This run uses the ASAP7 PDK with modified .lib files. The gates' delay, capacitance and power values were changed, so the results differ from those of the original ASAP7. The other PDK files (.lef, .gds, wire RC) are unchanged.

[src/rtl/audio_pkg.sv]
// Shared constants for the song-player audio output path.
// Sample width, PWM step count, midscale code and the underrun counter ceiling,
// plus the one-step-toward-midscale helper used by the soft-mute path.
package audio_pkg;

    localparam int                  SAMPLE_W     = 4;
    localparam int                  PWM_STEPS    = 16;
    localparam logic [SAMPLE_W-1:0] MIDSCALE     = 4'd8;
    localparam logic [7:0]          UNDERRUN_MAX = 8'd255;

    // Move a duty code one step toward midscale; holds once it is there.
    function automatic logic [SAMPLE_W-1:0] mute_step(input logic [SAMPLE_W-1:0] cur);
        logic [SAMPLE_W-1:0] nxt;
        nxt = cur;
        if (cur < MIDSCALE) begin
            nxt = cur + 4'd1;
        end else if (cur > MIDSCALE) begin
            nxt = cur - 4'd1;
        end
        return nxt;
    endfunction

endpackage

[src/rtl/audio_pwm_out_if.sv]
// Sample stream from the song ROM reader into the PWM output stage.
//
// Handshake: a transfer happens on a rising clock edge where sample_valid and
// sample_ready are both high. Once the master raises sample_valid it holds
// sample_valid and sample_data stable until that transfer edge; sample_ready
// may rise or fall in any cycle and never depends on sample_valid.
interface audio_pwm_out_if;
    import audio_pkg::*;

    logic [SAMPLE_W-1:0] sample_data;
    logic                sample_valid;
    logic                sample_ready;

    modport master (
        output sample_data,
        output sample_valid,
        input  sample_ready
    );

    modport slave (
        input  sample_data,
        input  sample_valid,
        output sample_ready
    );

endinterface

[src/rtl/sample_fifo.sv]
// Small synchronous FIFO for the audio sample stream.
// Wrap-around pointers carry one extra bit so full and empty are distinguished
// without a separate counter. The flush input empties the FIFO on the next edge.
module sample_fifo #(
    parameter int WIDTH = 4,
    parameter int DEPTH = 4
) (
    input  logic                     clk_s,
    input  logic                     rst_n,
    input  logic                     flush,
    input  logic                     push,
    input  logic [WIDTH-1:0]         din,
    input  logic                     pop,
    output logic [WIDTH-1:0]         dout,
    output logic [$clog2(DEPTH):0]   count,
    output logic                     full,
    output logic                     empty
);

    localparam int AW = $clog2(DEPTH);

    logic [WIDTH-1:0] mem [DEPTH];
    logic [AW:0]      wr_ptr;
    logic [AW:0]      rd_ptr;
    logic             do_push;
    logic             do_pop;

    assign do_push = push && !full;
    assign do_pop  = pop && !empty;

    assign count = wr_ptr - rd_ptr;
    assign empty = (wr_ptr == rd_ptr);
    assign full  = (wr_ptr[AW] != rd_ptr[AW]) && (wr_ptr[AW-1:0] == rd_ptr[AW-1:0]);
    assign dout  = mem[rd_ptr[AW-1:0]];

    // Pointer update: reset and flush both return the FIFO to empty.
    always_ff @(posedge clk_s) begin
        if (!rst_n || flush) begin
            wr_ptr <= '0;
            rd_ptr <= '0;
        end else begin
            if (do_push) begin
                wr_ptr <= wr_ptr + 1'b1;
            end
            if (do_pop) begin
                rd_ptr <= rd_ptr + 1'b1;
            end
        end
    end

    // Storage write; contents need no reset because the pointers gate reads.
    always_ff @(posedge clk_s) begin
        if (do_push) begin
            mem[wr_ptr[AW-1:0]] <= din;
        end
    end

endmodule

[src/rtl/audio_pwm_out.sv]
// Single-pin PWM audio output stage for the song player.
// A FIFO absorbs samples; each 16-step PWM frame plays one sample, loaded at the
// frame-end cycle. With play low the output drifts or jumps to midscale.
// Optional feature macro: AUDIO_PWM_SOFT_MUTE_EN (ramp toward midscale one code
// per frame instead of jumping there).
module audio_pwm_out
    import audio_pkg::*;
#(
    parameter int FRAME_DIV  = 12,
    parameter int FIFO_DEPTH = 4
) (
    input  logic                          clk50Mghz,
    input  logic                          reset_n,
    input  logic                          play,
    audio_pwm_out_if.slave                smp,
    output logic                          pwm_out,
    output logic [SAMPLE_W-1:0]           level,
    output logic [$clog2(FIFO_DEPTH):0]   fifo_count,
    output logic [7:0]                    underrun_cnt
);

    localparam int                  DIV_W     = (FRAME_DIV > 1) ? $clog2(FRAME_DIV) : 1;
    localparam logic [DIV_W-1:0]    DIV_LAST  = DIV_W'(FRAME_DIV - 1);
    localparam int                  STEP_W    = $clog2(PWM_STEPS);
    localparam logic [STEP_W-1:0]   STEP_LAST = STEP_W'(PWM_STEPS - 1);

    logic [DIV_W-1:0]    div;
    logic [STEP_W-1:0]   step;
    logic                frame_end;
    logic                push;
    logic                pop;
    logic                flush;
    logic                fifo_full;
    logic                fifo_empty;
    logic [SAMPLE_W-1:0] fifo_head;
    logic [SAMPLE_W-1:0] level_nxt;
    logic [7:0]          ucnt_nxt;

    // Ready is held low during reset so nothing is accepted while registers clear.
    assign smp.sample_ready = reset_n && play && !fifo_full;
    assign push      = smp.sample_valid && smp.sample_ready;
    assign frame_end = (step == STEP_LAST) && (div == DIV_LAST);
    // No bypass: a pop only sees what was already stored before this edge.
    assign pop       = frame_end && play && !fifo_empty;
    assign flush     = !play;

    sample_fifo #(
        .WIDTH (SAMPLE_W),
        .DEPTH (FIFO_DEPTH)
    ) u_fifo (
        .clk_s (clk50Mghz),
        .rst_n (reset_n),
        .flush (flush),
        .push  (push),
        .din   (smp.sample_data),
        .pop   (pop),
        .dout  (fifo_head),
        .count (fifo_count),
        .full  (fifo_full),
        .empty (fifo_empty)
    );

    // Step timing: div runs 0..FRAME_DIV-1, step advances on each div wrap.
    always_ff @(posedge clk50Mghz) begin
        if (!reset_n) begin
            div  <= '0;
            step <= '0;
        end else if (div == DIV_LAST) begin
            div  <= '0;
            step <= step + 1'b1;
        end else begin
            div <= div + 1'b1;
        end
    end

    // Frame-end loader: next duty code and underrun accounting.
    always_comb begin
        level_nxt = level;
        ucnt_nxt  = underrun_cnt;
        if (frame_end) begin
            if (play) begin
                if (!fifo_empty) begin
                    level_nxt = fifo_head;
                end else if (underrun_cnt != UNDERRUN_MAX) begin
                    ucnt_nxt = underrun_cnt + 8'd1;
                end
            end else begin
`ifdef AUDIO_PWM_SOFT_MUTE_EN
                level_nxt = mute_step(level);
`else
                level_nxt = MIDSCALE;
`endif
            end
        end
    end

    // Level, underrun counter and the registered duty compare.
    always_ff @(posedge clk50Mghz) begin
        if (!reset_n) begin
            level        <= MIDSCALE;
            underrun_cnt <= '0;
            pwm_out      <= 1'b0;
        end else begin
            level        <= level_nxt;
            underrun_cnt <= ucnt_nxt;
            pwm_out      <= (step < level);
        end
    end

endmodule

[src/flat_wrapper.sv]
// flat-port wrapper written by rule: the top's interface ports become plain ports
module audio_pwm_out_flat import audio_pkg::*;
#(
    parameter int FRAME_DIV  = 12,
    parameter int FIFO_DEPTH = 4
)
  (clk50Mghz, reset_n, play, pwm_out, level, fifo_count, underrun_cnt, smp_sample_data, smp_sample_valid, smp_sample_ready);
  audio_pwm_out_if smp_i ();
  input  logic clk50Mghz;
  input  logic reset_n;
  input  logic play;
  output logic pwm_out;
  output logic [SAMPLE_W-1:0] level;
  output logic [$clog2(FIFO_DEPTH):0] fifo_count;
  output logic [7:0] underrun_cnt;
  input wire logic [$bits(smp_i.sample_data)-1:0] smp_sample_data;
  input wire logic [$bits(smp_i.sample_valid)-1:0] smp_sample_valid;
  output wire logic [$bits(smp_i.sample_ready)-1:0] smp_sample_ready;
  assign smp_i.sample_data = smp_sample_data;
  assign smp_i.sample_valid = smp_sample_valid;
  assign smp_sample_ready = smp_i.sample_ready;
  audio_pwm_out #(.FRAME_DIV(FRAME_DIV), .FIFO_DEPTH(FIFO_DEPTH)) u_core (.clk50Mghz(clk50Mghz), .reset_n(reset_n), .play(play), .smp(smp_i), .pwm_out(pwm_out), .level(level), .fifo_count(fifo_count), .underrun_cnt(underrun_cnt));
endmodule
[config.mk]
export PLATFORM = asap7
export DESIGN_NAME = audio_pwm_out_flat
export DESIGN_NICKNAME = d
export VERILOG_FILES = /design/src/rtl/audio_pkg.sv /design/src/rtl/audio_pwm_out_if.sv /design/src/rtl/sample_fifo.sv /design/src/rtl/audio_pwm_out.sv /design/src/flat_wrapper.sv
export SDC_FILE = /design/constraint.sdc
export NUM_CORES = 1
export LEC_CHECK = 0
export BUFFER_PORTS_ARGS = -buffer_cell BUFx2_ASAP7_75t_R
export CORE_ASPECT_RATIO = 0.8
export CORE_MARGIN = 1.2
export CORE_UTILIZATION = 40
export CORNER = TC
export CTS_CLUSTER_DIAMETER = 20
export CTS_CLUSTER_SIZE = 40
export DETAILED_ROUTE_END_ITERATION = 10
export GPL_TIMING_DRIVEN = 0
export MAX_ROUTING_LAYER = M5
export REMOVE_ABC_BUFFERS = 1
export SETUP_SLACK_MARGIN = 10.0
export SYNTH_ARGS = -nofsm -noshare
export SYNTH_HDL_FRONTEND = slang
export SYNTH_SLANG_ARGS = --single-unit
export TC_NLDM_LIB_FILES = /design/modified/asap7sc7p5t_AO_RVT_TT_nldm_211120.lib /design/modified/asap7sc7p5t_INVBUF_RVT_TT_nldm_220122.lib /design/modified/asap7sc7p5t_OA_RVT_TT_nldm_211120.lib /design/modified/asap7sc7p5t_SIMPLE_RVT_TT_nldm_211120.lib /design/modified/asap7sc7p5t_SEQ_RVT_TT_nldm_220123.lib
[constraint.sdc]
# times in ps, capacitances in fF
create_clock -name clk50Mghz -period 440 [get_ports clk50Mghz]
set_input_delay 44 -clock clk50Mghz [delete_from_list [all_inputs] [get_ports clk50Mghz]]
set_output_delay 44 -clock clk50Mghz [all_outputs]
set_load 3 [all_outputs]
[asap7_excerpts/config.mk]
# Excerpt of asap7/config.mk
# The design's config.mk overrides what is set with ?=.
export DONT_USE_CELLS          = *x1p*_ASAP7* *xp*_ASAP7*
export DONT_USE_CELLS          += SDF* ICG*
export PLACE_DENSITY ?= 0.60
export MIN_ROUTING_LAYER       ?= M2
export MIN_CLK_ROUTING_LAYER   ?= M4
export MAX_ROUTING_LAYER       ?= M7
[asap7_excerpts/tech.lef]
# Excerpt of asap7/lef/asap7_tech_1x_201209.lef
LAYER M2
  TYPE ROUTING ;
  DIRECTION HORIZONTAL ;
  WIDTH 0.018 ;
  PITCH 0.045 0.036 ;
END M2
LAYER M3
  TYPE ROUTING ;
  DIRECTION VERTICAL ;
  PITCH 0.036 ;
  WIDTH 0.018 ;
END M3
LAYER M4
  TYPE ROUTING ;
  DIRECTION HORIZONTAL ;
  PITCH 0.048 ;
  WIDTH 0.024 ;
END M4
LAYER M5
  TYPE ROUTING ;
  DIRECTION VERTICAL ;
  PITCH 0.048 ;
  WIDTH 0.024 ;
END M5
LAYER M6
  TYPE ROUTING ;
  DIRECTION HORIZONTAL ;
  PITCH 0.064 ;
  WIDTH 0.032 ;
END M6
LAYER M7
  TYPE ROUTING ;
  DIRECTION VERTICAL ;
  PITCH 0.064 ;
  WIDTH 0.032 ;
  TYPE ROUTING ;
  DIRECTION VERTICAL ;
END M7
# Excerpt of asap7/lef/asap7sc7p5t_28_R_1x_220121a.lef
SITE asap7sc7p5t
  CLASS CORE ;
  SIZE 0.054 BY 0.270 ;
END asap7sc7p5t
[asap7_excerpts/setRC.tcl]
# Excerpt of asap7/setRC.tcl
# kohm/um and fF/um, for estimates until the routed wires are extracted.
set_layer_rc -layer M2 -resistance 4.62311E-02 -capacitance 1.84542E-01
set_layer_rc -layer M3 -resistance 3.63251E-02 -capacitance 1.53955E-01
set_layer_rc -layer M4 -resistance 2.03083E-02 -capacitance 1.89434E-01
set_layer_rc -layer M5 -resistance 1.93005E-02 -capacitance 1.71593E-01
set_layer_rc -layer M6 -resistance 1.18619E-02 -capacitance 1.76146E-01
set_layer_rc -layer M7 -resistance 1.25311E-02 -capacitance 1.47030E-01
set_wire_rc -signal -resistance 3.23151E-02 -capacitance 1.73323E-01
set_wire_rc -clock -resistance 5.13971E-02 -capacitance 1.44549E-01
[asap7_excerpts/modified/cells.lib]
/* modified .lib (not the original values) */
/* An excerpt, not the whole library; the values are the modified ones that the flow read. Cells:
   for some kinds of gate, the type with the most instances after synthesis of run 1. Some cells of
   the worst setup path after layout of run 1 are included. Delay tables are given for some arcs of
   that path, cut to the rows and columns near its slews and loads. Where several tables fit an
   arc's edges, the slowest sets its delay; tables that set no delay on this path are left out.
   Further tables are examples, with their first few index points only. Units and nominal
   conditions, the same in each file, are given once. Everything else is left out. */
/* /design/modified/asap7sc7p5t_AO_RVT_TT_nldm_211120.lib (modified) */
library (asap7sc7p5t_AO_RVT_TT_nldm_211120) {
  delay_model : table_lookup;
  capacitive_load_unit (1,ff);
  leakage_power_unit : "1pW";
  time_unit : "1ps";
  voltage_unit : "1V";
  nom_voltage : 0.7;
  lu_table_template (delay_template_7x7_x1) {
    variable_1 : input_net_transition;
    variable_2 : total_output_net_capacitance;
  }
  power_lut_template (power_template_7x7_x1) {
    variable_1 : input_transition_time;
    variable_2 : total_output_net_capacitance;
  }
  cell (AO21x1_ASAP7_75t_R) {
    area : 0.08748;
    leakage_power () {
      value : 107.986;
    }
    pin (Y) {
      direction : output;
      function : "(A1 * A2) + (B)";
      timing () {
        related_pin : "A1";
        timing_sense : positive_unate;
        timing_type : combinational;
        cell_rise (delay_template_7x7_x1) {
          index_1 ("5, 10");
          index_2 ("0.72, 1.44, 2.88");
          values ( \
            "18.0065, 21.5407, 27.9627", \
            "19.203, 22.7355, 29.1516" \
          );
        }
      }
      internal_power () {
        related_pin : "B";
        when : "(!A1 * !A2)";
        rise_power (power_template_7x7_x1) {
          index_1 ("5, 10");
          index_2 ("0.72, 1.44, 2.88");
          values ( \
            "0.116233, 0.120895, 0.124712", \
            "0.111449, 0.115848, 0.119805" \
          );
        }
      }
    }
    pin (A1) {
      direction : input;
      capacitance : 0.572706;
    }
    pin (A2) {
      direction : input;
      capacitance : 0.587121;
    }
    pin (B) {
      direction : input;
      capacitance : 0.587859;
    }
  }
}
/* /design/modified/asap7sc7p5t_INVBUF_RVT_TT_nldm_220122.lib (modified) */
library (asap7sc7p5t_INVBUF_RVT_TT_nldm_211120) {
  lu_table_template (delay_template_7x7_x1) {
    variable_1 : input_net_transition;
    variable_2 : total_output_net_capacitance;
  }
  cell (BUFx6f_ASAP7_75t_R) {
    area : 0.1458;
    leakage_power () {
      value : 388.808;
    }
    pin (Y) {
      direction : output;
      function : "A";
      timing () {
        related_pin : "A";
        timing_sense : positive_unate;
        timing_type : combinational;
        cell_rise (delay_template_7x7_x1) {
          index_1 ("5, 10, 20");
          index_2 ("2.88, 5.76");
          values ( \
            "15.864, 18.4792", \
            "17.7335, 20.3433", \
            "21.3035, 23.9028" \
          );
        }
      }
    }
    pin (A) {
      direction : input;
      capacitance : 1.39533;
    }
  }
  cell (INVx1_ASAP7_75t_R) {
    area : 0.04374;
    leakage_power () {
      value : 30.6953;
    }
    pin (Y) {
      direction : output;
      function : "!A";
      timing () {
        related_pin : "A";
        timing_sense : negative_unate;
        timing_type : combinational;
        cell_rise (delay_template_7x7_x1) {
          index_1 ("5, 10, 20");
          index_2 ("0.72, 1.44, 2.88");
          values ( \
            "8.56487, 12.2032, 19.3136", \
            "10.7872, 14.4037, 21.468", \
            "14.3756, 18.9331, 26.2441" \
          );
        }
      }
    }
    pin (A) {
      direction : input;
      capacitance : 0.719116;
    }
  }
}
/* /design/modified/asap7sc7p5t_OA_RVT_TT_nldm_211120.lib (modified) */
library (asap7sc7p5t_OA_RVT_TT_nldm_211120) {
  lu_table_template (delay_template_7x7_x1) {
    variable_1 : input_net_transition;
    variable_2 : total_output_net_capacitance;
  }
  cell (OAI21x1_ASAP7_75t_R) {
    area : 0.11664;
    leakage_power () {
      value : 155.494;
    }
    pin (Y) {
      direction : output;
      function : "(!A1 * !A2) + (!B)";
      timing () {
        related_pin : "A1";
        timing_sense : negative_unate;
        timing_type : combinational;
        cell_rise (delay_template_7x7_x1) {
          index_1 ("5, 10, 20");
          index_2 ("0.72, 1.44");
          values ( \
            "12.088, 15.4222", \
            "13.8629, 17.2306", \
            "17.5444, 21.0869" \
          );
        }
      }
    }
    pin (A1) {
      direction : input;
      capacitance : 1.25701;
    }
    pin (A2) {
      direction : input;
      capacitance : 1.07632;
    }
    pin (B) {
      direction : input;
      capacitance : 1.41328;
    }
  }
}
/* /design/modified/asap7sc7p5t_SIMPLE_RVT_TT_nldm_211120.lib (modified) */
library (asap7sc7p5t_SIMPLE_RVT_TT_nldm_211120) {
  lu_table_template (delay_template_7x7_x1) {
    variable_1 : input_net_transition;
    variable_2 : total_output_net_capacitance;
  }
  power_lut_template (power_template_7x7_x1) {
    variable_1 : input_transition_time;
    variable_2 : total_output_net_capacitance;
  }
  cell (AND2x2_ASAP7_75t_R) {
    area : 0.08748;
    leakage_power () {
      value : 178.245;
    }
    pin (Y) {
      direction : output;
      function : "(A * B)";
      timing () {
        related_pin : "B";
        timing_sense : positive_unate;
        timing_type : combinational;
        cell_rise (delay_template_7x7_x1) {
          index_1 ("10, 20");
          index_2 ("1.44, 2.88, 5.76");
          values ( \
            "22.0941, 25.8798, 32.4638", \
            "25.2946, 29.0523, 35.6559" \
          );
        }
      }
    }
    pin (A) {
      direction : input;
      capacitance : 0.478493;
    }
    pin (B) {
      direction : input;
      capacitance : 0.521059;
    }
  }
  cell (FAx1_ASAP7_75t_R) {
    area : 0.20412;
    leakage_power () {
      value : 140.045;
    }
    pin (CON) {
      direction : output;
      function : "(!A * !B) + (!A * !CI) + (!B * !CI)";
      timing () {
        related_pin : "A";
        timing_sense : negative_unate;
        timing_type : combinational;
        cell_rise (delay_template_7x7_x1) {
          index_1 ("5, 10, 20");
          index_2 ("0.72, 1.44");
          values ( \
            "21.7608, 28.1443", \
            "23.5734, 30.0178", \
            "26.8168, 33.2531" \
          );
        }
      }
    }
    pin (SN) {
      direction : output;
      function : "(A * B * !CI) + (A * !B * CI) + (!A * B * CI) + (!A * !B * !CI)";
    }
    pin (A) {
      direction : input;
      capacitance : 1.60772;
    }
    pin (B) {
      direction : input;
      capacitance : 1.7571;
    }
    pin (CI) {
      direction : input;
      capacitance : 1.31512;
    }
  }
  cell (NAND2x1_ASAP7_75t_R) {
    area : 0.08748;
    leakage_power () {
      value : 93.9726;
    }
    pin (Y) {
      direction : output;
      function : "(!A) + (!B)";
      timing () {
        related_pin : "A";
        timing_sense : negative_unate;
        timing_type : combinational;
        cell_rise (delay_template_7x7_x1) {
          index_1 ("5, 10, 20");
          index_2 ("0.72, 1.44");
          values ( \
            "12.9714, 16.6766", \
            "15.1156, 18.9425", \
            "19.6884, 23.4431" \
          );
        }
      }
    }
    pin (A) {
      direction : input;
      capacitance : 0.792146;
    }
    pin (B) {
      direction : input;
      capacitance : 0.792265;
    }
  }
  cell (NOR2x1_ASAP7_75t_R) {
    area : 0.08748;
    leakage_power () {
      value : 61.5471;
    }
    pin (Y) {
      direction : output;
      function : "(!A * !B)";
      internal_power () {
        related_pin : "B";
        rise_power (power_template_7x7_x1) {
          index_1 ("5, 10");
          index_2 ("0.72, 1.44");
          values ( \
            "0.189307, 0.193017", \
            "0.183305, 0.189014" \
          );
        }
      }
    }
    pin (A) {
      direction : input;
      capacitance : 0.811102;
    }
    pin (B) {
      direction : input;
      capacitance : 0.823916;
    }
  }
  cell (NOR3x1_ASAP7_75t_R) {
    area : 0.16038;
    pin (Y) {
      direction : output;
      function : "(!A * !B * !C)";
      timing () {
        related_pin : "A";
        timing_sense : negative_unate;
        timing_type : combinational;
        cell_fall (delay_template_7x7_x1) {
          index_1 ("10, 20, 40, 80");
          index_2 ("2.88, 5.76");
          values ( \
            "29.3028, 45.2191", \
            "35.0331, 50.761", \
            "45.6711, 62.3526", \
            "60.801, 83.1653" \
          );
        }
      }
    }
    pin (A) {
      direction : input;
      capacitance : 1.06583;
    }
    pin (B) {
      direction : input;
      capacitance : 1.03535;
    }
    pin (C) {
      direction : input;
      capacitance : 1.00051;
    }
  }
  cell (OR2x2_ASAP7_75t_R) {
    area : 0.08748;
    leakage_power () {
      value : 85.606;
    }
    pin (Y) {
      direction : output;
      function : "(A) + (B)";
    }
    pin (A) {
      direction : input;
      capacitance : 0.481381;
    }
    pin (B) {
      direction : input;
      capacitance : 0.494726;
    }
  }
  cell (OR5x1_ASAP7_75t_R) {
    area : 0.11664;
    pin (Y) {
      direction : output;
      function : "(A) + (B) + (C) + (D) + (E)";
      timing () {
        related_pin : "E";
        timing_sense : positive_unate;
        timing_type : combinational;
        cell_fall (delay_template_7x7_x1) {
          index_1 ("40, 80");
          index_2 ("1.44, 2.88");
          values ( \
            "63.4893, 71.7039", \
            "69.0615, 77.3909" \
          );
        }
      }
    }
    pin (A) {
      direction : input;
      capacitance : 0.490828;
    }
    pin (B) {
      direction : input;
      capacitance : 0.446184;
    }
    pin (C) {
      direction : input;
      capacitance : 0.444606;
    }
    pin (D) {
      direction : input;
      capacitance : 0.445204;
    }
    pin (E) {
      direction : input;
      capacitance : 0.480647;
    }
  }
  cell (XNOR2x2_ASAP7_75t_R) {
    area : 0.16038;
    leakage_power () {
      value : 196.326;
    }
    pin (Y) {
      direction : output;
      function : "(A * B) + (!A * !B)";
    }
    pin (A) {
      direction : input;
      capacitance : 0.865663;
    }
    pin (B) {
      direction : input;
      capacitance : 0.83691;
    }
  }
  cell (XOR2x2_ASAP7_75t_R) {
    area : 0.16038;
    pin (Y) {
      direction : output;
      function : "(A * !B) + (!A * B)";
      timing () {
        related_pin : "B";
        timing_sense : negative_unate;
        timing_type : combinational;
        when : "A";
        cell_rise (delay_template_7x7_x1) {
          index_1 ("10, 20, 40, 80");
          index_2 ("1.44, 2.88, 5.76");
          values ( \
            "44.2146, 49.1045, 57.4765", \
            "48.6838, 53.5731, 61.9699", \
            "56.2643, 61.2384, 69.6298", \
            "67.0821, 71.9686, 80.3537" \
          );
        }
      }
    }
    pin (A) {
      direction : input;
      capacitance : 0.819545;
    }
    pin (B) {
      direction : input;
      capacitance : 0.865108;
    }
  }
}
/* /design/modified/asap7sc7p5t_SEQ_RVT_TT_nldm_220123.lib (modified) */
library (asap7sc7p5t_SEQ_RVT_TT_nldm_220123) {
  lu_table_template (delay_template_7x7) {
    variable_1 : input_net_transition;
    variable_2 : total_output_net_capacitance;
  }
  power_lut_template (passive_power_template_7x1) {
    variable_1 : input_transition_time;
  }
  cell (DFFHQNx1_ASAP7_75t_R) {
    area : 0.2916;
    leakage_power () {
      value : 222.845;
    }
    pin (QN) {
      direction : output;
      function : "IQN";
      timing () {
        related_pin : "CLK";
        timing_sense : non_unate;
        timing_type : rising_edge;
        cell_fall (delay_template_7x7) {
          index_1 ("20, 40, 80, 160");
          index_2 ("2.88, 5.76, 11.52");
          values ( \
            "74.8265, 89.3694, 113.511", \
            "81.4111, 95.9564, 120.116", \
            "90.4681, 105.022, 129.172", \
            "102.672, 117.227, 141.394" \
          );
        }
      }
    }
    pin (CLK) {
      direction : input;
      capacitance : 0.550694;
      internal_power () {
        when : "(!D * !QN)";
        fall_power (passive_power_template_7x1) {
          index_1 ("5, 10");
          values ( \
            "0.56236, 0.558997" \
          );
        }
      }
    }
    pin (D) {
      direction : input;
      capacitance : 0.648234;
    }
    ff (IQN,IQNN) {
      clocked_on : "CLK";
      next_state : "!D";
    }
  }
}
The following results are with the modified .lib, not the original.
# Use of the excerpt's cells after synthesis of run 1

Instances and area:

| cell type                     | number | area of all instances (µm²) |
|---|---|---|
| DFFHQNx1                      | 45     | 13.122 |
| INVx1                         | 29     | 1.268 |
| AO21x1                        | 23     | 2.012 |
| NOR2x1                        | 17     | 1.487 |
| AND2x2                        | 16     | 1.400 |
| NAND2x1                       | 11     | 0.962 |
| XNOR2x2                       | 7      | 1.123 |
| XOR2x2                        | 7      | 1.123 |
| OR2x2                         | 7      | 0.612 |
| OAI21x1                       | 6      | 0.700 |
| NOR3x1                        | 3      | 0.481 |
| BUFx6f                        | 3      | 0.437 |
| OR5x1                         | 3      | 0.350 |
| FAx1                          | 1      | 0.204 |
| types not in the excerpt (17) | 55     | 5.890 |
| total                         | 233    | 31.172 |

# Slew, load and delay along the final worst setup path of run 1

Extracted parasitics: loads include the wires, and delays are computed at the effective capacitance, not at the whole load.

Path kind: register to register
Launch clock arrival: 63.8 ps

Arc by arc:

| cell type | arc       | transitions  | input wire delay (ps) | input transition (ps) | load (fF) | cell delay (ps) |
|---|---|---|---|---|---|---|
| DFFHQNx1  | CLK -> QN | rise -> fall | 0.0                   | 49.4                  | 5.51      | 96.4 |
| XOR2x2    | B -> Y    | fall -> rise | 0.9                   | 62.7                  | 4.60      | 72.1 |
| NOR3x1    | A -> Y    | rise -> fall | 0.2                   | 35.7                  | 3.67      | 47.6 |
| OR5x1     | E -> Y    | fall -> fall | 0.3                   | 62.6                  | 1.96      | 69.5 |
| XOR2x2    | B -> Y    | fall -> rise | 0.3                   | 29.9                  | 0.67      | 49.8 |
| AND2x2    | B -> Y    | rise -> rise | 0.0                   | 12.6                  | 0.75      | 21.1 |

Arrival time: 422.1 ps
Required time: 491.5 ps
Slack: 69.4 ps

The following results are with the modified .lib, not the original.
==> out/metrics.yaml, run 1 <==
floorplan:
  start_util_pct: 42.2
  die_h_um: 10.3
  io_pins: 25
  fp.dieArea_um2: 126
  die_w_um: 12.3
  core_area_um2: 73.9
  rows: 28
yosys:
  synth_ff_type: "DFFHQNx1"
  netlist.area_leader.share_pct: 42.1
  netlist_area_um2: 31.2
  synth.avg_cell_area_um2: 0.134
  syn_inst: 233
  async_reset_ff_share_pct: 0
  synth_cell_type_count: 31
  ys_ff_latch: 45
  synth_top_area_cell: "DFFHQNx1"
  yosys_warnings: 1
  synthTopCellsByArea: "DFFHQNx1, AO21x1, NOR2x1"
  ys_seq_area_share_pct: 42.1
cts:
  postCtsSetupRepairBufs: 0
  cts.sink_count: 45
  cts-root-buf: "BUFx2"
  numCtsBuffers: 5
  cts_buffer_depth: 2
  clk_pin_slew_ps: 49
  htreeDepth: 2
  insertion_delay_ps: 64
  cts_tree: "built"
sta:
  slew_viol_final: 0
  fin_ws_ps: 69.4
  clock_skew_ps: 7.25
  holdWs_ps: 16.4
  fin_crit_sh_pct: 84.2
  finalSetupTns_ps: 0
  slew_headroom_pct: 65.5
  hold_violations: 0
  finalSetupViolCount: 0
  post-route-min-period_ps: 371
  rsz0062_at_grt: "no"
  tightest_slew_ps: 110
  clock.fmax_ghz: 2.70
critical_path:
  startpoint_type: "register"
  crit_chain: "XOR2x2 -> NOR3x1 -> OR5x1 -> XOR2x2 -> AND2x2"
  crit_type: "register to register"
  r2r_slack_ps: 69
  crit_fanout: 6
  cp_top_family: "simple AND/OR/NAND/NOR gates"
  slowest_stage: "DFFHQNx1"
  critPathBufInv: 0
  path_common_cell: "XOR2x2"
  arrival_ps: 422
  crit_path_max_incr_delay_ps: 96
  setup.worst_path.end_class: "register"
  crit_required_ps: 492
power_and_ir_drop:
  switching_power_w: 0.0000571
  leakage_nw: 29.5
  vdd_drop_max_uv: 1490
  switching_share_pct: 26.8
  combPwrFrac_pct: 10.1
  pwr-share-seq_pct: 60.5
  power.internal_w: 0.000156
  power.density_nw_per_um2: 6120
  finalPower_w: 0.000213
  clkPwrFrac_pct: 29.4
finish:
  areaGrowthSynthToFinish_pct: 11.7
  drive_gt1_share_pct: 32.7
  final_net_count: 271
  antennaDiodeCount: 0
  fin_area_um2: 34.8
drt:
  drtAntennaViolNets: 0
  wl_um: 503
  firstDrtPassIters: 2
  drtIter0Drc: 35
  m4_length_um: 41
  vias: 2063
  routedWlPerCell_um: 1.58
  drc: 0
  via_per_inst: 6.47
  wl_m3_um: 204
  drt-m2-wl_um: 237
placement:
  finalWeightedCongestion: 0.585
  numPortBuffers: 24
  dp_slack_ps: 79.0
  placed_cell_area_um2: 33.9
  hpwl_um: 387
global_route:
  grtUsageTotal_pct: 6.41
  grt_pass1_vias: 1813
  grt_pass1_wl_um: 818
  overflow: 0
  grt_max_degree: 21
hold_path:
  hold_class: "input pin to register"
outcome:
  outcome: "complete, no violations"
flow_run:
  maxCapViolCount: 0
==> sequential cells by signal, indices dropped and copies added (netlist names), named ones only <==
signal                flops
u_core.u_fifo.mem        16
u_core.underrun_cnt       8
u_core.div                4
u_core.level              4
u_core.step               4
u_core.u_fifo.rd_ptr      3
u_core.u_fifo.wr_ptr      3
u_core.pwm_out            1
==> worst reg2reg max path, delay by kind of cell (launching register included) <==
kind | cells | stage delay, ps
simple gates | 3 | 139
xor+xnor | 2 | 123
flops | 1 | 96
==> power by group through the flow <==
stage                     Sequential (W)  Combinational, W   Clock, W
after global placement          0.000134         0.0000210          0
final                           0.000129         0.0000216  0.0000627
after CTS                       0.000129         0.0000217  0.0000639
after global routing            0.000129         0.0000228  0.0000674
after floorplan                 0.000134         0.0000166          0
after detailed placement        0.000134         0.0000211          0
==> area by class of cell <==
type / instances / area, um^2
clock inverter: 1 / 0.0729
fill: 407 / 39.1
sequential: 45 / 13.1
clock buffer: 7 / 0.554
multi-input combinational: 153 / 16.1
inverter: 29 / 1.27
timing repair buffer: 28 / 2.04
tap: 56 / 1.63
==> cells in the final DEF, fill, tap and decap left out, types with 2 or more instances in the layout <==
master    instances
AO32x1            3
NOR2x1           17
OR4x1             3
NOR3x1            3
INVx1            29
OR5x1             3
XOR2x2            7
AOI21x1           3
AOI211x1          2
AND3x1           15
NAND2x1          11
AND4x1            2
XNOR2x2           7
DFFHQNx1         45
OAI21x1           6
AND4x2            3
AO21x1           23
OR2x2             7
BUFx2            34
OA21x2            3
AND5x1            3
OA211x2           5
OR3x1             5
AND2x2           16
==> repair_timing <==
action,in CTS,in global routing
resized for setup,0,0
hold buffers,4,0
hold endpoints to repair,13,0
==> layer usage <==
layer | global-route usage (%) | vias to the layer above | share of wire (%)
M3 | 7.75 | 100 | 41
M2 | 12.8 | 1099 | 47
M6 | - | 0 | 0
M1 | - | 844 | -
M5 | 1.99 | 0 | 3.8
M7 | - | - | 0
M4 | 1.96 | 20 | 8.2
==> cells by family after synthesis <==
kind of cell	Yosys count	share of synthesized area, %
AOI/OAI and AO/OA	49	17.0
xor gates and xnor gates	14	7.20
adders and majority gates	2	1.08
buffers and inverters	35	6.17
DFF	45	42.1
and+or+nand+nor	88	26.5
==> path summary, 6_finish.rpt <==
path                                             start                                   end  cells past startpoint
setup / recovery  u_core.u_fifo.wr_ptr[0]$_SDFFE_PP0P_  u_core.u_fifo.rd_ptr[2]$_SDFFE_PP0P_                      5
setup reg to reg  u_core.u_fifo.wr_ptr[0]$_SDFFE_PP0P_  u_core.u_fifo.rd_ptr[2]$_SDFFE_PP0P_                      5
hold reg to reg    u_core.underrun_cnt[6]$_SDFFE_PN0P_   u_core.underrun_cnt[6]$_SDFFE_PN0P_                      1
hold / removal                      smp_sample_data[0]     u_core.u_fifo.mem[2][0]$_DFFE_PP_                      3
==> metrics by stage <==
stage / utilization (%) / instances
after global placement: 45.9 / 307
after floorplan: - / 227
after global routing: 47.1 / 319
after CTS: 47.1 / 319
final: 47.1 / 319
after detailed placement: 45.9 / 307
==> Yosys cell counts (5+ instances only) <==
| cell type | count |
|---|---|
| DFFHQNx1 | 45 |
| INVx1 | 29 |
| AO21x1 | 23 |
| NOR2x1 | 17 |
| AND2x2 | 16 |
| AND3x1 | 15 |
| NAND2x1 | 11 |
| OR2x2 | 7 |
| XNOR2x2 | 7 |
| XOR2x2 | 7 |
| OAI21x1 | 6 |
| OA211x2 | 5 |
| OR3x1 | 5 |
Power figures use the tool's default switching activity.
==> inputs of run 2 (changes only) <==
==> constraint.sdc (replaced) <==
# times in ps, capacitances in fF
create_clock -name clk50Mghz -period 350 [get_ports clk50Mghz]
set_input_delay 35 -clock clk50Mghz [delete_from_list [all_inputs] [get_ports clk50Mghz]]
set_output_delay 35 -clock clk50Mghz [all_outputs]
set_load 3 [all_outputs]
The following results are with the modified .lib, not the original.
==> run 2 against run 1 <==
Net effect:
- clock power grew 26%
- core utilization is 1.8 points higher
- global-route usage up 0.19 points
- wire length increased by 3.0%
- worst setup slack worse by 57 ps
- register-to-register slack got worse by 57 ps
- largest cell class unchanged
- highest routed layer unchanged
==> out/metrics.yaml, run 2 (synthesis gave the netlist of run 1 again) <==
critical_path:
  crit_chain: "INVx1 -> NAND2x1 -> FAx1 -> INVx1 -> BUFx3"
  setup.worst_path.end_class: "output pin"
  crit_type: "register to output pin"
  crit_path_max_incr_delay_ps: 86  # -10 ps
  crit_start: "u_core.u_fifo.rd_ptr[0]$_SDFFE_PP0P_"
  slowest_stage: "DFFHQNx1"
  crit_fanout: 4  # -2
  arrival_ps: 303  # -119 ps
  startpoint_type: "register"
  worst-path-stages: 5  # unchanged
  r2r-end: "u_core.u_fifo.rd_ptr[2]$_SDFFE_PP0P_"
  rr_startpoint: "u_core.div[0]$_SDFF_PP0_"
  endpoint: "fifo_count[1]"
  reg2reg_depth: 5  # unchanged
  cp_top_family: "flip-flops"
  path_common_cell: "INVx1"
  r2r_slack_ps: 12  # -57 ps
  crit_required_ps: 315  # -177 ps
  critPathBufInv: 3  # +3
finish:
  final_net_count: 282  # +4.1%
  final_cell_mix: "DFFHQNx1, BUFx2, INVx1"
  layout_commonest_cell: "DFFHQNx1"
  instances_no_fill: 330  # +3.4%
  largest_register_ff_count: 16  # unchanged
  drive_gt1_share_pct: 36.9  # +4.2 points
  antennaDiodeCount: 0  # unchanged
  areaGrowthSynthToFinish_pct: 16.0
  register_area_um2: 13.2  # +0.22%
  multi_input_area_um2: 16.3  # +1.2%
  fin_area_um2: 36.2  # +3.9%
  nFillCells: 417  # +2.5%
drt:
  m4_length_um: 40  # -2.4%
  routedWlPerCell_um: 1.57  # -0.45%
  wl_um: 518  # +3.0%
  wl_m3_um: 217  # +6.4%
  drt-m2-wl_um: 241  # +1.7%
  drtAntennaViolNets: 0  # unchanged
  via_per_inst: 6.27  # -3.0%
  firstDrtPassIters: 3  # +1
  vias: 2070  # +0.34%
  drc: 0  # unchanged
  drtIter0Drc: 54  # +54%
cts:
  numCtsBuffers: 5  # unchanged
  cts_tree: "built"
  cts.sink_count: 45  # unchanged
  htreeDepth: 2  # unchanged
  clk_pin_slew_ps: 49  # about the same
  cts_buffer_depth: 2  # unchanged
  cts-root-buf: "BUFx2"
  insertion_delay_ps: 64  # about the same
power_and_ir_drop:
  power.density_nw_per_um2: 7440  # +22%
  leakage_nw: 32.4  # +9.8%
  pwr-share-seq_pct: 60.2  # -0.3 points
  switching_power_w: 0.0000723  # +27%
  finalPower_w: 0.000269  # +26%
  combPwrFrac_pct: 10.4  # +0.3 points
  switching_share_pct: 26.9  # +0.10 points
  vdd_drop_max_uv: 1930  # +30%
  power.internal_w: 0.000197  # +26%
  clkPwrFrac_pct: 29.3  # about the same
sta:
  tightest_slew_ps: 110  # -0.548 ps
  post-route-min-period_ps: 338
  hold_violations: 0  # unchanged
  clock_skew_ps: 6.67  # -0.579 ps
  finalSetupViolCount: 0  # unchanged
  slew_viol_final: 0  # unchanged
  finalSetupTns_ps: 0  # unchanged
  clock.fmax_ghz: 2.96
  slew_headroom_pct: 65.7  # +0.17 points
  fin_crit_sh_pct: 96.5
  rsz0062_at_grt: "yes"
outcome:
  outcome: "complete, no violations"
floorplan:
  io_pins: 25  # unchanged
  fp.dieArea_um2: 126  # unchanged
  rows: 28  # unchanged
  die_w_um: 12.3  # unchanged
  start_util_pct: 42.2  # unchanged
  core_area_um2: 73.9  # unchanged
  die_h_um: 10.3  # unchanged
placement:
  numPortBuffers: 24  # unchanged
  finalWeightedCongestion: 0.585  # unchanged
  hpwl_um: 387  # unchanged
  placed_cell_area_um2: 33.9  # unchanged
  place_inst: 307  # unchanged
global_route:
  overflow: 0  # unchanged
  grt_pass1_wl_um: 842  # +2.9%
  grt_pass1_vias: 1838  # +1.4%
  grt_max_degree: 21  # unchanged
  grtUsageTotal_pct: 6.60  # +0.19 points
flow_run:
  maxCapViolCount: 0  # unchanged
hold_path:
  hold_class: "input pin to register"
[run 2: worst min-delay path by stage]
stage,cells past startpoint,slack [ps],to,startpoint
finish,2,7,u_core.step[0]$_SDFFE_PN0P_,reset_n
floorplan,1,36,u_core.step[0]$_SDFFE_PN0P_,reset_n
global route,3,3,u_core.u_fifo.mem[2][0]$_DFFE_PP_,smp_sample_data[0]
detailed placement,2,68,u_core.u_fifo.mem[2][0]$_DFFE_PP_,smp_sample_data[0]
CTS,3,6,u_core.u_fifo.mem[2][0]$_DFFE_PP_,smp_sample_data[0]
global placement,2,67,u_core.u_fifo.mem[0][0]$_DFFE_PP_,smp_sample_data[0]
[run 2: what timing repair did]
action / CTS / global route
setup endpoints to repair: 7 / 7
resized for setup: 4 / 5
hold endpoints to repair: 14 / 0
hold buffers: 4 / 0
setup buffers: 7 / 4
pin swaps: 5 / 2
[run 2: power by group through the flow]
stage                     sequential, W  combinational, W  clock [W]
after CTS                      0.000162         0.0000278  0.0000804
after detailed placement       0.000169         0.0000265          0
after global placement         0.000169         0.0000264          0
after global routing           0.000163         0.0000296  0.0000848
final                          0.000162         0.0000280  0.0000790
after floorplan                0.000168         0.0000209          0
[run 2: worst register-to-register path, stage delays in order (launching register included)]
cell,delay (ps)
DFFHQNx1,88
OR2x2,41
OR5x1,68
OR5x1,65
XOR2x2,48
AND2x2,21
[run 2: cell type report]
class | instances | share of cell area, %
clock inverters | 1 | 0.202
clock buffers | 7 | 1.53
inverters | 29 | 3.51
multi-input cells | 153 | 45.1
flip-flops and latches | 45 | 36.4
well taps | 56 | 4.52
repair buffers | 39 | 8.75
[run 2: metrics by stage]
| stage | util, % | setup WS (ps) | hold slack [ps] |
|---|---|---|---|
| 6_report | 48.9 | 12.3 | 6.76 |
| 5_1_grt | 48.9 | -2.25 | 3.17 |
| 4_1_cts | 48.2 | 2.38 | 5.89 |
| 3_5_place_dp | 45.9 | -11.0 | 67.7 |
| 3_3_place_gp | 45.9 | -10.7 | 67.5 |
| 2_1_floorplan | - | 0.0328 | 36.3 |
[run 2: metal layers]
layer	vias to the layer above	track usage, %	share of wire, %
M7	-	-	0
M6	0	-	0
M5	0	1.99	3.7
M4	20	1.96	7.7
M3	82	8.32	42
M2	1103	12.8	47
M1	865	-	-
==> inputs of run 3 (changes only) <==
--- a/config.mk
+++ b/config.mk
@@ -6,6 +6,8 @@
 export NUM_CORES = 1
 export LEC_CHECK = 0
 export BUFFER_PORTS_ARGS = -buffer_cell BUFx2_ASAP7_75t_R
+export CELL_PAD_IN_SITES_DETAIL_PLACEMENT = 1
+export CELL_PAD_IN_SITES_GLOBAL_PLACEMENT = 1
 export CORE_ASPECT_RATIO = 0.8
 export CORE_MARGIN = 1.2
 export CORE_UTILIZATION = 40
@@ -15,6 +17,7 @@
 export DETAILED_ROUTE_END_ITERATION = 10
 export GPL_TIMING_DRIVEN = 0
 export MAX_ROUTING_LAYER = M5
+export PLACE_DENSITY_LB_ADDON = 0.1
 export REMOVE_ABC_BUFFERS = 1
 export SETUP_SLACK_MARGIN = 10.0
 export SYNTH_ARGS = -nofsm -noshare
The following results are with the modified .lib, not the original.
==> run 3 against run 2 <==
Net effect:
- via count is 1.5% lower
- register-to-register slack better by 2 ps
- total power grew 0.32%
- largest power group unchanged
- critical endpoint is now u_core.u_fifo.rd_ptr[2]$_SDFFE_PP0P_
==> out/metrics.yaml, run 3 (synthesis gave the netlist of run 1 again) <==
critical_path:
  path_common_cell: "XOR2x2"
  crit_path_max_incr_delay_ps: 84  # -2 ps
  slowest_stage: "DFFHQNx2"
  arrival_ps: 386  # +83 ps
  crit_fanout: 5  # +1
  crit_required_ps: 401  # +86 ps
  r2r_slack_ps: 15  # +2 ps
  setup.worst_path.end_class: "register"
  startpoint_type: "register"
  crit_type: "register to register"
  rr_startpoint: "u_core.u_fifo.wr_ptr[0]$_SDFFE_PP0P_"
  crit_chain: "XOR2x2 -> NOR3x2 -> OR5x1 -> XOR2x2 -> AND2x2"
  r2r-end: "u_core.u_fifo.rd_ptr[2]$_SDFFE_PP0P_"
  reg2reg_depth: 5  # unchanged
finish:
  areaGrowthSynthToFinish_pct: 16.4
  largest_register_ff_count: 16  # unchanged
  fin_util_pct: 49.1  # +0.16 points
  final_cell_mix: "DFFHQNx1, BUFx2, INVx1"
  fin_area_um2: 36.3  # +0.32%
  final_net_count: 282  # unchanged
  layout_commonest_cell: "DFFHQNx1"
  drive_gt1_share_pct: 37.2  # +0.36 points
  nFillCells: 498  # +19%
  antennaDiodeCount: 0  # unchanged
drt:
  drtAntennaViolNets: 0  # unchanged
  via_per_inst: 6.18  # -1.5%
  drc: 0  # unchanged
  routedWlPerCell_um: 1.67  # +6.2%
  vias: 2039  # -1.5%
  drtIter0Drc: 29  # -46%
  firstDrtPassIters: 3  # unchanged
  wl_um: 550  # +6.2%
sta:
  finalSetupTns_ps: 0  # unchanged
  hold_violations: 0  # unchanged
  slew_viol_final: 0  # unchanged
  finalSetupViolCount: 0  # unchanged
  post-route-min-period_ps: 335  # -2.33 ps
  clock_skew_ps: 7.25  # +0.578 ps
  rsz0062_at_grt: "yes"
  slew_headroom_pct: 66.1  # +0.39 points
  tightest_slew_ps: 109  # -1.24 ps
  clock.fmax_ghz: 2.98  # +0.70%
  fin_crit_sh_pct: 95.8  # -0.67 points
cts:
  cts-root-buf: "BUFx2"
  clk_pin_slew_ps: 49  # about the same
  cts_buffer_depth: 2  # unchanged
  cts_tree: "built"
  insertion_delay_ps: 64  # about the same
  htreeDepth: 2  # unchanged
  numCtsBuffers: 5  # unchanged
  cts.sink_count: 45  # unchanged
floorplan:
  fp.dieArea_um2: 126  # unchanged
  start_util_pct: 42.2  # unchanged
  io_pins: 25  # unchanged
  core_area_um2: 73.9  # unchanged
  die_w_um: 12.3  # unchanged
  rows: 28  # unchanged
  die_h_um: 10.3  # unchanged
global_route:
  overflow: 0  # unchanged
  grt_max_degree: 21  # unchanged
  grt_pass1_vias: 2003  # +9.0%
  grtUsageTotal_pct: 7.19  # +0.59 points
  grt_pass1_wl_um: 926  # +10%
power_and_ir_drop:
  power.density_nw_per_um2: 7440  # about the same
  leakage_nw: 32.2  # -0.58%
  vdd_drop_max_uv: 2380  # +23%
flow_run:
  maxCapViolCount: 0  # unchanged
placement:
  numPortBuffers: 24  # unchanged
  placed_cell_area_um2: 33.9  # unchanged
  hpwl_um: 403  # +4.2%
  finalWeightedCongestion: 0.576  # -1.6%
hold_path:
  hold_class: "input pin to register"
  min-delay-start: "smp_sample_data[0]"
  whs_endpoint: "u_core.u_fifo.mem[0][0]$_DFFE_PP_"
  worstHoldPathCells: 3  # +1
outcome:
  outcome: "complete, no violations"
run 3: cell types whose count changed in the layout (fill, tap and decap cells not counted):
cell and change:
AND5x1 -1, AND5x2 +1, BUFx3 +1, BUFx6f -1, NAND2x1 -1, NAND2x2 +1, NOR2x1 +1, NOR2x2 -1
run 3: what timing repair did:
item | 4_1_cts | 5_1_grt
setup buffers | 9 | 2
hold buffers | 4 | 0
endpoints found under the hold margin | 14 | 0
gates resized for setup | 3 | 6
pin swaps | 1 | 3
setup endpoints to repair | 6 | 6
run 3: layout make-up:
| class | count | area, um^2 | area share [%] |
|---|---|---|---|
| multi-input combinational | 153 | 16.5 | 45.5 |
| sequential | 45 | 13.2 | 36.3 |
| timing repair buffer | 39 | 3.11 | 8.56 |
| tap | 56 | 1.63 | 4.50 |
| inverter | 29 | 1.27 | 3.50 |
| clock buffer | 7 | 0.554 | 1.53 |
| clock inverter | 1 | 0.0729 | 0.201 |
run 3: how the worst max path moves through the flow:
stage	from	endpoint
after floorplan	u_core.u_fifo.wr_ptr[0]$_SDFFE_PP0P_	u_core.u_fifo.rd_ptr[2]$_SDFFE_PP0P_
after CTS	u_core.u_fifo.rd_ptr[0]$_SDFFE_PP0P_	fifo_count[2]
after detailed placement	u_core.u_fifo.wr_ptr[0]$_SDFFE_PP0P_	u_core.u_fifo.rd_ptr[2]$_SDFFE_PP0P_
after global routing	u_core.u_fifo.rd_ptr[0]$_SDFFE_PP0P_	fifo_count[1]
after global placement	u_core.u_fifo.wr_ptr[0]$_SDFFE_PP0P_	u_core.u_fifo.rd_ptr[2]$_SDFFE_PP0P_
final	u_core.u_fifo.wr_ptr[0]$_SDFFE_PP0P_	u_core.u_fifo.rd_ptr[2]$_SDFFE_PP0P_
run 3: critical path: cells and delay by family (launching register included):
| kind | cells | cell delay, ps |
|---|---|---|
| flops | 1 | 84 |
| simple gates | 3 | 125 |
| xor+xnor | 2 | 114 |
run 3: per-layer routing:
metal	global-route usage [%]	routed length, um	up-vias
M7	-	0	-
M6	-	0	0
M5	1.38	14	0
M4	1.61	23	20
M3	9.46	231	63
M2	14.7	281	1091
M1	-	-	865
run 3: report_power, final:
part           internal, W  switching (W)  leakage, nW   total, W
Clock            0.0000241      0.0000549        0.564  0.0000790
Combinational    0.0000162      0.0000128         22.0  0.0000291
Sequential        0.000157     0.00000477         9.70   0.000162
run 3: per-stage QoR:
| stage | worst slack [ps] | total power, W | cells | hold slack [ps] |
|---|---|---|---|---|
| 4_1_cts | 10.5 | 0.000271 | 328 | 5.76 |
| 3_3_place_gp | -7.77 | 0.000195 | 307 | 67.4 |
| 2_1_floorplan | 0.0328 | 0.000189 | 227 | 36.3 |
| 6_report | 14.6 | 0.000270 | 330 | 8.26 |
| 3_5_place_dp | -5.71 | 0.000196 | 307 | 67.7 |
| 5_1_grt | -0.278 | 0.000279 | 330 | 4.47 |
